[src/rtl/ex6_mon_pkg.sv]
// rtl/ex6_mon_pkg.sv - shared types and constants for the ex6 response monitor
package ex6_mon_pkg;

  typedef enum logic [1:0] {
    IDLE    = 2'd0,
    CAPTURE = 2'd1,
    DONE    = 2'd2
  } mon_state_t;

  // x^16 + x^12 + x^3 + x + 1
  localparam logic [15:0] DEFAULT_POLY = 16'h100B;

  // Position of each ex6 output inside y_vec
  localparam int Y1_IDX = 0;
  localparam int Y2_IDX = 1;
  localparam int Y3_IDX = 2;
  localparam int Y4_IDX = 3;
  localparam int Y5_IDX = 4;
  localparam int Y6_IDX = 5;
  localparam int Y7_IDX = 6;
  localparam int Y8_IDX = 7;

endpackage

[src/rtl/ex6_misr.sv]
// rtl/ex6_misr.sv - multiple-input signature register folding an 8-bit vector per enabled cycle
module ex6_misr
  import ex6_mon_pkg::*;
#(
  parameter int               SIG_W = 16,
  parameter logic [SIG_W-1:0] POLY  = SIG_W'(DEFAULT_POLY)
) (
  input  logic             clk,
  input  logic             rst,
  input  logic             clr,
  input  logic             en,
  input  logic [7:0]       din,
  output logic [SIG_W-1:0] sig
);

  logic [SIG_W-1:0] r_sig;
  logic [SIG_W-1:0] w_next;

  // Galois-style shift with feedback taps, then fold in the new vector on the low bits
  assign w_next = {r_sig[SIG_W-2:0], 1'b0}
                ^ (r_sig[SIG_W-1] ? POLY : '0)
                ^ {{(SIG_W-8){1'b0}}, din};

  // Clear wins over a same-cycle sample so a restart never keeps stale data
  always_ff @(posedge clk) begin
    if (!rst) begin
      r_sig <= '0;
    end else if (clr) begin
      r_sig <= '0;
    end else if (en) begin
      r_sig <= w_next;
    end
  end

  assign sig = r_sig;

endmodule

[src/rtl/ex6_resp_monitor.sv]
// rtl/ex6_resp_monitor.sv - windowed signature capture, golden compare and zero-run alarm for ex6 outputs
module ex6_resp_monitor
  import ex6_mon_pkg::*;
#(
  parameter int               WINDOW       = 64,
  parameter int               SIG_W        = 16,
  parameter logic [SIG_W-1:0] POLY         = SIG_W'(DEFAULT_POLY),
  parameter int               ZERO_RUN_MAX = 4
) (
  input  logic             clk,
  input  logic             rst,
  input  logic             start,
  input  logic             sample_en,
  input  logic [7:0]       y_vec,
  input  logic [SIG_W-1:0] golden_sig,
  output logic             busy,
  output logic             done,
  output logic [SIG_W-1:0] signature,
  output logic             match,
  output logic             zero_alarm
);

  localparam int CNT_W = $clog2(WINDOW + 1);
  localparam int ZR_W  = $clog2(ZERO_RUN_MAX + 1);

  mon_state_t       r_state;
  logic [CNT_W-1:0] r_cnt;
  logic [ZR_W-1:0]  r_zero_run;
  logic             r_busy;
  logic             r_done;
  logic             r_match;
  logic             r_zero_alarm;

  logic             w_clr;
  logic             w_take;
  logic             w_last;
  logic             w_y_zero;
  logic             w_sig_eq;
  logic [SIG_W-1:0] w_sig;

  // start is honoured in IDLE and CAPTURE but not in the single DONE cycle
  assign w_clr    = start && (r_state != DONE);
  assign w_take   = (r_state == CAPTURE) && sample_en && !start;
  assign w_last   = (r_cnt == CNT_W'(WINDOW - 1));
  assign w_y_zero = (y_vec == 8'h00);
  assign w_sig_eq = (w_sig == golden_sig);

  ex6_misr #(
    .SIG_W (SIG_W),
    .POLY  (POLY)
  ) u_misr (
    .clk (clk),
    .rst (rst),
    .clr (w_clr),
    .en  (w_take),
    .din (y_vec),
    .sig (w_sig)
  );

  // Window FSM with sample counter, zero-run tracking and the held compare result
  always_ff @(posedge clk) begin
    if (!rst) begin
      r_state      <= IDLE;
      r_cnt        <= '0;
      r_zero_run   <= '0;
      r_busy       <= 1'b0;
      r_done       <= 1'b0;
      r_match      <= 1'b0;
      r_zero_alarm <= 1'b0;
    end else begin
      r_done <= 1'b0;
      if (w_clr) begin
        r_state      <= CAPTURE;
        r_busy       <= 1'b1;
        r_cnt        <= '0;
        r_zero_run   <= '0;
        r_zero_alarm <= 1'b0;
        r_match      <= 1'b0;
      end else begin
        case (r_state)
          IDLE: begin
            r_state <= IDLE;
          end
          CAPTURE: begin
            if (sample_en) begin
              r_cnt <= r_cnt + CNT_W'(1);
              if (w_y_zero) begin
                if (r_zero_run != ZR_W'(ZERO_RUN_MAX)) begin
                  r_zero_run <= r_zero_run + ZR_W'(1);
                end
                if (r_zero_run == ZR_W'(ZERO_RUN_MAX - 1)) begin
                  r_zero_alarm <= 1'b1;
                end
              end else begin
                r_zero_run <= '0;
              end
              if (w_last) begin
                r_state <= DONE;
                r_busy  <= 1'b0;
                r_done  <= 1'b1;
              end
            end
          end
          DONE: begin
            r_match <= w_sig_eq;
            r_state <= IDLE;
          end
          default: begin
            r_state <= IDLE;
            r_busy  <= 1'b0;
          end
        endcase
      end
    end
  end

  assign busy       = r_busy;
  assign done       = r_done;
  assign signature  = w_sig;
  // The final sample lands on the edge entering DONE, so the compare is live during done and held afterwards
  assign match      = (r_state == DONE) ? w_sig_eq : r_match;
  assign zero_alarm = r_zero_alarm;

endmodule

[config.mk]
export PLATFORM = ihp-sg13g2
export DESIGN_NAME = ex6_resp_monitor
export DESIGN_NICKNAME = d
export VERILOG_FILES = /design/src/rtl/ex6_mon_pkg.sv /design/src/rtl/ex6_misr.sv /design/src/rtl/ex6_resp_monitor.sv
export SDC_FILE = /design/constraint.sdc
export NUM_CORES = 1
export LEC_CHECK = 0
export ABC_AREA = 0
export BUFFER_PORTS_ARGS = -buffer_cell sg13g2_buf_4
export CAP_MARGIN = 10
export CORE_MARGIN = 35
export CORE_UTILIZATION = 35
export CTS_BUF_LIST = sg13g2_buf_8
export DETAILED_ROUTE_END_ITERATION = 6
export PLACE_DENSITY_LB_ADDON = 0.05
export RECOVER_POWER = 25
export SLEW_MARGIN = 20
export SYNTH_ARGS = -nofsm -noshare
export SYNTH_HDL_FRONTEND = slang
export SYNTH_HIERARCHICAL = 1
export SYNTH_SLANG_ARGS = --single-unit
[constraint.sdc]
create_clock -name clk -period 1.35 [get_ports clk]
set_clock_uncertainty 0.15 [all_clocks]
set_input_delay 0.0675 -clock clk [delete_from_list [all_inputs] [get_ports clk]]
set_output_delay 0.0675 -clock clk [all_outputs]
set_load 0.03 [all_outputs]
==> flow_summary.yaml, run 1 <==
drt:
  avgViaCountPerCell: 4.95
  drtIter0Drc: 65
  num_vias: 1475
  first_pass_iters: 4
  totalWireLength_um: 7080
  ant_nets: 0
  drc_errors: 0
  wire_per_inst_um: 23.8
sta:
  drv_fanout: 0
  tightest_slew_ns: 0.237
  finalCritPeriodShare: 0.959
  max_freq_ghz: 0.772
  maxSlewHeadroom: 0.906
  period_needed_ns: 1.29
  hold_ws_ns: 0.0221
  finalHoldViolCount: 0
  setup_tns_ns: 0
  rsz0062_at_grt: "true"
  drv_slew: 0
  setup_violations: 0
  setup_ws_ns: 0.0550
placement:
  place_area_um2: 4130
  gp_congestion: 0.508
  place_ws_ns: 0.114
  placedCellCount: 279
  dp.final_hpwl_um: 5860
  port_buffers: 47
clocking:
  cts_tree: "built"
  root_buffer: "buf_8"
  cts_made_buffers: 9
  cts_sinks: 32
  cts.clk_slew.worst_paths_ns: 0.02
  cts_max_path_buffers: 2
  cts.htree.levels: 3
  clkLatencyLatePin_ns: 0.17
final_layout:
  drive_gt1_frac: 0.235
  final_util: 0.513
  syn_to_final_growth_pct: 37.1
  final_cell_mix: "buf_4 (47), tiehi (32), nor2_1 (26), dfrbpq_1 (26), xor2_1 (22)"
  final_cells: 298
  nets: 328
  final_common_cell: "buf_4"
  n_antenna_cell: 0
  stdcell_area_um2: 4490
floorplanning:
  ios: 48
  start_util: 0.374
  die-area_um2: 27800
  die_h_um: 167
  rows: 24
  taps: 0
  core_area_um2: 8750
  fp.dieW_um: 167
run_status:
  status: "complete, no violations"
global_route:
  grt_overflow_total: 0
  grt_pass1_wl_um: 10600
  first_global_vias: 1543
  antenna_found_initial: 0
  grt_max_degree: 9
  grt.total_usage: 0.0351
synthesis:
  ys_top_cells_by_area: "dfrbpq_1 (48%), xor2_1 (9.8%), nor2_1 (5.8%)"
  yosys_warnings: 4
  synth_seq_cells: 32
  yosysTopAreaCellShare: 0.479
  syn-instance-count: 202
  ys_types: 28
  yosysSeqAreaShare: 0.479
  synth.largest_area_cell: "dfrbpq_1"
  syn_avg_cell_area_um2: 16.2
  syn_area_um2: 3270
power:
  p_leak_nw: 288
  clkPwrFrac: 0.337
  p_comb_frac: 0.072
  vdd_drop_max_mv: 3.96
  p_seq_frac: 0.591
  p_int_mw: 1.87
  swShare: 0.152
  powerDensity_nw_per_um2: 491
  p_sw_uw: 336
  total_power_mw: 2.20
min_path:
  hp-class: "primary input to flop"
worst_setup_path:
  r2r_slack_ns: 0.09
  crit_fanout: 3
  path_class: "flop to output pin"
  crit_arrival_ns: 1.08
  critPathRequiredTime_ns: 1.13
  startpoint_type: "flop"
  worst_setup_path_end_kind: "output pin"
job:
  maxCapViolCount: 0
==> timing repair <==
item	in CTS	in global routing
setup buffers	4	2
hold buffers	5	0
endpoints found under the setup margin	1	2
gates resized for setup	4	5
pin swaps	3	5
gates cloned	0	0
hold endpoints to repair	8	0
==> cell usage after synthesis <==
cell type and number:
and2_1 3, buf_8 2, nor2_1 26, nor3_1 14, nand3_1 4, a221oi_1 1, a21oi_1 13, or3_1 1
nand2b_1 2, nand3b_1 3, inv_1 8, buf_4 3, tiehi 2, xor2_1 22, nand2_1 20, nand4_1 7
nand2_2 1, inv_4 2, nand2b_2 1, nor2b_1 3, dfrbpq_1 32, buf_2 1, nor3_2 1, or4_1 2
nor4_1 6, buf_1 7, xnor2_1 10, o21ai_1 5
==> path summary, 6_finish.rpt <==
path | from | to | cells past startpoint
max | u_misr/sig[11]$_SDFFE_PP0P_ | match | 5
min reg2reg | zero_alarm$_SDFFE_PP0P_ | zero_alarm$_SDFFE_PP0P_ | 2
min | start | r_state[0]$_SDFFE_PN0P_ | 4
max reg2reg | r_state[0]$_SDFFE_PN0P_ | u_misr/sig[1]$_SDFFE_PP0P_ | 6
==> registers in the layout, indices dropped and copies added (netlist names) <==
signal / cells
u_misr/sig: 16
r_cnt: 7
r_zero_run: 3
r_state: 2
busy: 1
done: 1
r_match: 1
zero_alarm: 1
==> cell type report <==
type	count	area (um^2)
fillers	529	4270
flip-flops and latches	32	1580
multi-input cells	145	1500
repair buffers	70	894
tie cells	32	232
clock buffers	9	212
inverters	10	65.3
==> worst max-delay path: stages (launching register included) <==
cell and delay, ns:
dfrbpq_2 0.19, xor2_1 0.11, nor4_2 0.16, nand3_1 0.16, o21ai_1 0.14, buf_4 0.14
==> cells by family after synthesis <==
family                 after synthesis  share of synthesized area
AO/OA/AOI/OAI                       19                     0.0543
XOR/XNOR                            32                      0.142
buffers and inverters               23                     0.0660
flip-flops                          32                      0.479
other                                2                    0.00443
AND/OR/NAND/NOR                     94                      0.254
==> power by group through the flow <==
stage / registers [mW] / logic, mW / clock network [mW]
6_report: 1.30 / 0.158 / 0.743
3_3_place_gp: 1.31 / 0.145 / 0
5_1_grt: 1.30 / 0.172 / 0.799
2_1_floorplan: 1.32 / 0.0722 / 0
4_1_cts: 1.30 / 0.156 / 0.762
3_5_place_dp: 1.31 / 0.145 / 0
==> per-layer routing <==
metal	global-route usage	part of all wire	up-vias	routed length (um)
Metal1	-	-	859	-
Metal2	0.0912	0.60	604	4230
Metal3	0.0532	0.40	12	2810
Metal4	0	0.0058	0	41
Metal5	0	0	-	0
No activity file was read; power rests on OpenSTA's default activity.
==> run 2, diff against run 1 <==
- ABC_CLOCK_PERIOD_IN_PS: not set -> 1350
- GPL_ROUTABILITY_DRIVEN: not set -> 1
- HOLD_SLACK_MARGIN: not set -> 0.03
==> run 2 against run 1 <==
Effect of this change:
- sequential power barely moved
- setup slack worse by 0.0023 ns
- combinational power grew 3%
- cell count rose by 2.0%
- sequential share of layout area down 0.51 points
- clock power is essentially flat
- die area unchanged
- total power increased by 0.20%
- wire length grew 0.85%
- flip-flop and latch count is the same
- critical path depth unchanged
- via count grew 2.2%
==> flow_summary.yaml, run 2 (synthesis gave the netlist of run 1 again) <==
final_layout:
  final_util: 0.521
  drive_gt1_frac: 0.237
  final_common_cell: "buf_4"
  final_cell_mix: "buf_4 (47), tiehi (32), nor2_1 (26)"
  largest_reg_flops: 16
  stdcell_area_um2: 4560
  syn_to_final_growth_pct: 39.2
  nets: 334
  n_antenna_cell: 0
power:
  p_leak_nw: 284
  total_power_mw: 2.21
  clkPwrFrac: 0.337
  swShare: 0.152
  p_comb_frac: 0.073
  vdd_drop_max_mv: 4.42
  powerDensity_nw_per_um2: 485
  p_seq_frac: 0.590
  p_sw_uw: 336
  p_int_mw: 1.87
clocking:
  cts.clk_slew.worst_paths_ns: 0.03
  cts.htree.levels: 3
  cts_tree: "built"
  clkLatencyLatePin_ns: 0.17
  cts_sinks: 32
  cts_max_path_buffers: 2
  cts_made_buffers: 9
  root_buffer: "buf_8"
floorplanning:
  fp.dieW_um: 167
  rows: 24
  ios: 48
  die-area_um2: 27800
  taps: 0
  die_h_um: 167
  start_util: 0.374
  core_area_um2: 8750
sta:
  finalCritPeriodShare: 0.961
  rsz0062_at_grt: "true"
  period_needed_ns: 1.30
  tightest_slew_ns: 0.233
  drv_fanout: 0
  setup_violations: 0
  hold_ws_ns: 0.0425
  drv_slew: 0
  max_freq_ghz: 0.771
  maxSlewHeadroom: 0.907
  finalHoldViolCount: 0
worst_setup_path:
  crit_arrival_ns: 1.08
  startpoint_type: "flop"
  path_class: "flop to output pin"
  critPathRequiredTime_ns: 1.13
  crit_fanout: 3
  worst_setup_path_end_kind: "output pin"
drt:
  num_vias: 1508
  avgViaCountPerCell: 4.96
  drtIter0Drc: 62
  wl_metal4_um: 91
  drc_errors: 0
  ant_nets: 0
  wl_metal3_um: 2850
  wl_metal2_um: 4200
  first_pass_iters: 4
  totalWireLength_um: 7140
  wire_per_inst_um: 23.5
min_path:
  hp-class: "primary input to flop"
global_route:
  grt_max_degree: 9
  antenna_found_initial: 0
  grt_overflow_total: 0
  grt_pass1_wl_um: 10600
  grt.total_usage: 0.0352
  first_global_vias: 1552
placement:
  place_area_um2: 4130
  gp_congestion: 0.508
  dp.final_hpwl_um: 5860
  port_buffers: 47
job:
  maxCapViolCount: 0
run_status:
  status: "complete, no violations"
[run 2: cell types whose count changed in the layout (fill, tap and decap cells not counted)]
cell / delta
buf_1: +4
nor3_1: -1
dfrbpq_2: +1
dfrbpq_1: -1
nor3_2: +1
dlygate4sd3_1: +2
[run 2: power by group through the flow]
stage	combinational [mW]	sequential (mW)	clock (mW)
6_report	0.162	1.30	0.744
5_1_grt	0.177	1.30	0.799
4_1_cts	0.160	1.30	0.762
3_5_place_dp	0.145	1.31	0
3_3_place_gp	0.145	1.31	0
2_1_floorplan	0.0722	1.32	0
[run 2: path summary, 6_finish.rpt]
check                              startpoint                 endpoint  slack, ns  cells past startpoint
setup / recovery  u_misr/sig[11]$_SDFFE_PP0P_                    match       0.05                      5
hold / removal                          start       r_match$_SDFF_PP0_       0.04                      4
setup reg to reg        r_cnt[3]$_SDFFE_PP0P_  r_state[0]$_SDFFE_PN0P_       0.07                      5
hold reg to reg       zero_alarm$_SDFFE_PP0P_  zero_alarm$_SDFFE_PP0P_       0.13                      2
[run 2: through the flow]
| step | setup slack, ns | cells | TNS (ns) |
|---|---|---|---|
| after global routing | -0.0563 | 304 | -0.0563 |
| after global placement | 0.119 | 279 | 0 |
| after floorplan | 0.129 | 232 | 0 |
| after CTS | 0.00515 | 299 | 0 |
| after detailed placement | 0.114 | 279 | 0 |
| final | 0.0527 | 304 | 0 |
[run 2: cell type report]
class / count / area (um^2)
flip-flops and latches: 32 / 1580
inverters: 10 / 65.3
tie cells: 32 / 232
multi-input cells: 145 / 1510
fillers: 528 / 4190
clock buffers: 9 / 212
repair buffers: 76 / 956
[run 2: timing repair]
action	in CTS	in global routing
resized for setup	4	7
setup buffers	4	6
hold buffers	7	0
endpoints found under the hold margin	9	0
pin swaps	3	8
endpoints found under the setup margin	1	3
[run 2: metal layers]
metal / track usage / share of wire
Metal5: 0 / 0
Metal4: 0 / 0.013
Metal3: 0.0533 / 0.40
Metal2: 0.0915 / 0.59
[run 2: critical path, stage by stage, from the launching register on]
cell and delay, ns:
dfrbpq_2 0.19, xor2_1 0.11, nor4_2 0.16, nand3_1 0.16
o21ai_1 0.14, buf_4 0.14
==> run 3, diff against run 2 <==
- ABC_AREA: 0 -> not set
- REMOVE_ABC_BUFFERS: not set -> 1
==> run 3 against run 2 <==
Effect of this change:
- maximum frequency shrank 2.3%
- cell area shrank 1.8%
- cell count shrank 0.66%
- highest routed layer unchanged
- count of clock-buffer cells in the layout is the same
- register-to-register slack gained 0.07 ns
- global-route usage grew 0.14 points
- via count grew 1.7%
- non-clock buffer count shrank 2
- total power shrank 0.15%
- setup slack lost 0.030 ns
==> flow_summary.yaml, run 3 (synthesis gave the netlist of run 1 again) <==
job:
  maxCapViolCount: 0
final_layout:
  n_antenna_cell: 0
  final_cell_mix: "buf_4 (37), tiehi (32), dfrbpq_1 (27), buf_1 (27), nor2_1 (26)"
  largest_reg_flops: 16
  stdcell_area_um2: 4480
  syn_to_final_growth_pct: 36.8
  nets: 332
  drive_gt1_frac: 0.202
  final_common_cell: "buf_4"
floorplanning:
  rows: 24
  start_util: 0.374
  die-area_um2: 27800
  fp.dieW_um: 167
  taps: 0
  die_h_um: 167
  core_area_um2: 8750
  ios: 48
sta:
  rsz0062_at_grt: "true"
  period_needed_ns: 1.33
  setup_tns_ns: 0
  drv_slew: 0
  finalHoldViolCount: 0
  setup_ws_ns: 0.0227
  setup_violations: 0
  max_freq_ghz: 0.753
  tightest_slew_ns: 0.240
  maxSlewHeadroom: 0.904
  finalCritPeriodShare: 0.983
  drv_fanout: 0
global_route:
  grt_pass1_wl_um: 11200
  grt.total_usage: 0.0366
  antenna_found_initial: 0
  grt_use_metal3: 0.0674
  grt_max_degree: 9
  grt.busiest_layer: "Metal2"
  grt_overflow_total: 0
  first_global_vias: 1677
  use_metal2: 0.0801
  grt.metal4_usage: 0
placement:
  gp_congestion: 0.514
  dp.final_hpwl_um: 6030
  place_ws_ns: 0.0771
  place_area_um2: 4120
  port_buffers: 47
worst_setup_path:
  path_class: "flop to output pin"
  crit_arrival_ns: 1.11
  critPathRequiredTime_ns: 1.13
  startpoint_type: "flop"
  crit_fanout: 4
  worst_setup_path_end_kind: "output pin"
drt:
  drc_errors: 0
  ant_nets: 0
  wire_per_inst_um: 24.2
  drtIter0Drc: 49
  first_pass_iters: 4
  num_vias: 1533
  avgViaCountPerCell: 5.08
  totalWireLength_um: 7310
min_path:
  hp-class: "primary input to flop"
clocking:
  cts.htree.levels: 3
  cts_tree: "built"
  cts_made_buffers: 9
  clkLatencyLatePin_ns: 0.17
  cts_sinks: 32
  cts_max_path_buffers: 2
  root_buffer: "buf_8"
  cts.clk_slew.worst_paths_ns: 0.03
power:
  vdd_drop_max_mv: 2.80
  p_leak_nw: 285
  powerDensity_nw_per_um2: 493
  total_power_mw: 2.21
run_status:
  status: "complete, no violations"
[run 3: stage by stage]
| step | std cells | util | hold slack (ns) |
|---|---|---|---|
| floorplan | 219 | - | 0.00404 |
| global placement | 279 | 0.471 | 0.104 |
| finish | 302 | 0.511 | 0.0441 |
| CTS | 300 | 0.517 | 0.0335 |
| global route | 302 | 0.511 | 0.0546 |
| detailed placement | 279 | 0.471 | 0.109 |
[run 3: worst paths after layout]
check                                                 start                         end  slack (ns)  depth (start not counted)
worst max-delay path            u_misr/sig[13]$_SDFFE_PP0P_                       match        0.02                          5
worst min-delay path                              sample_en             done$_SDFF_PP0_        0.04                          4
worst max register to register      r_state[0]$_SDFFE_PN0P_  u_misr/sig[0]$_SDFFE_PP0P_        0.14                          6
worst min register to register      zero_alarm$_SDFFE_PP0P_     zero_alarm$_SDFFE_PP0P_        0.14                          2
[run 3: repair_timing]
action | CTS | global route
pin swaps | 3 | 4
gates resized for setup | 6 | 2
cloned | 0 | 0
setup buffers | 4 | 4
setup endpoints to repair | 1 | 2
hold buffers | 8 | 0
hold endpoints to repair | 12 | 0
[run 3: per-layer routing]
layer / routed length [um] / vias to the layer above
Metal5: 0 / -
Metal4: 21 / 0
Metal3: 3510 / 12
Metal2: 3780 / 658
Metal1: - / 863
[run 3: layout make-up]
cell class                      count  area (um^2)
Inverter                           10         65.3
Timing Repair Buffer               74          882
Multi-Input combinational cell    145         1510
Fill cell                         542         4280
Clock buffer                        9          212
Tie cell                           32          232
Sequential cell                    32         1580
[run 3: where the power goes]
part / internal, mW / switching (mW) / total (mW)
logic: 0.0854 / 0.0768 / 0.162
registers: 1.30 / 0.00571 / 1.30
clock network: 0.487 / 0.253 / 0.740
total: 1.87 / 0.335 / 2.21
[run 3: critical path, stage by stage (launching register included)]
cell and delay [ns]:
dfrbpq_2 0.20, xor2_1 0.12, nor4_2 0.17, nand3_1 0.17
o21ai_1 0.14, buf_4 0.14
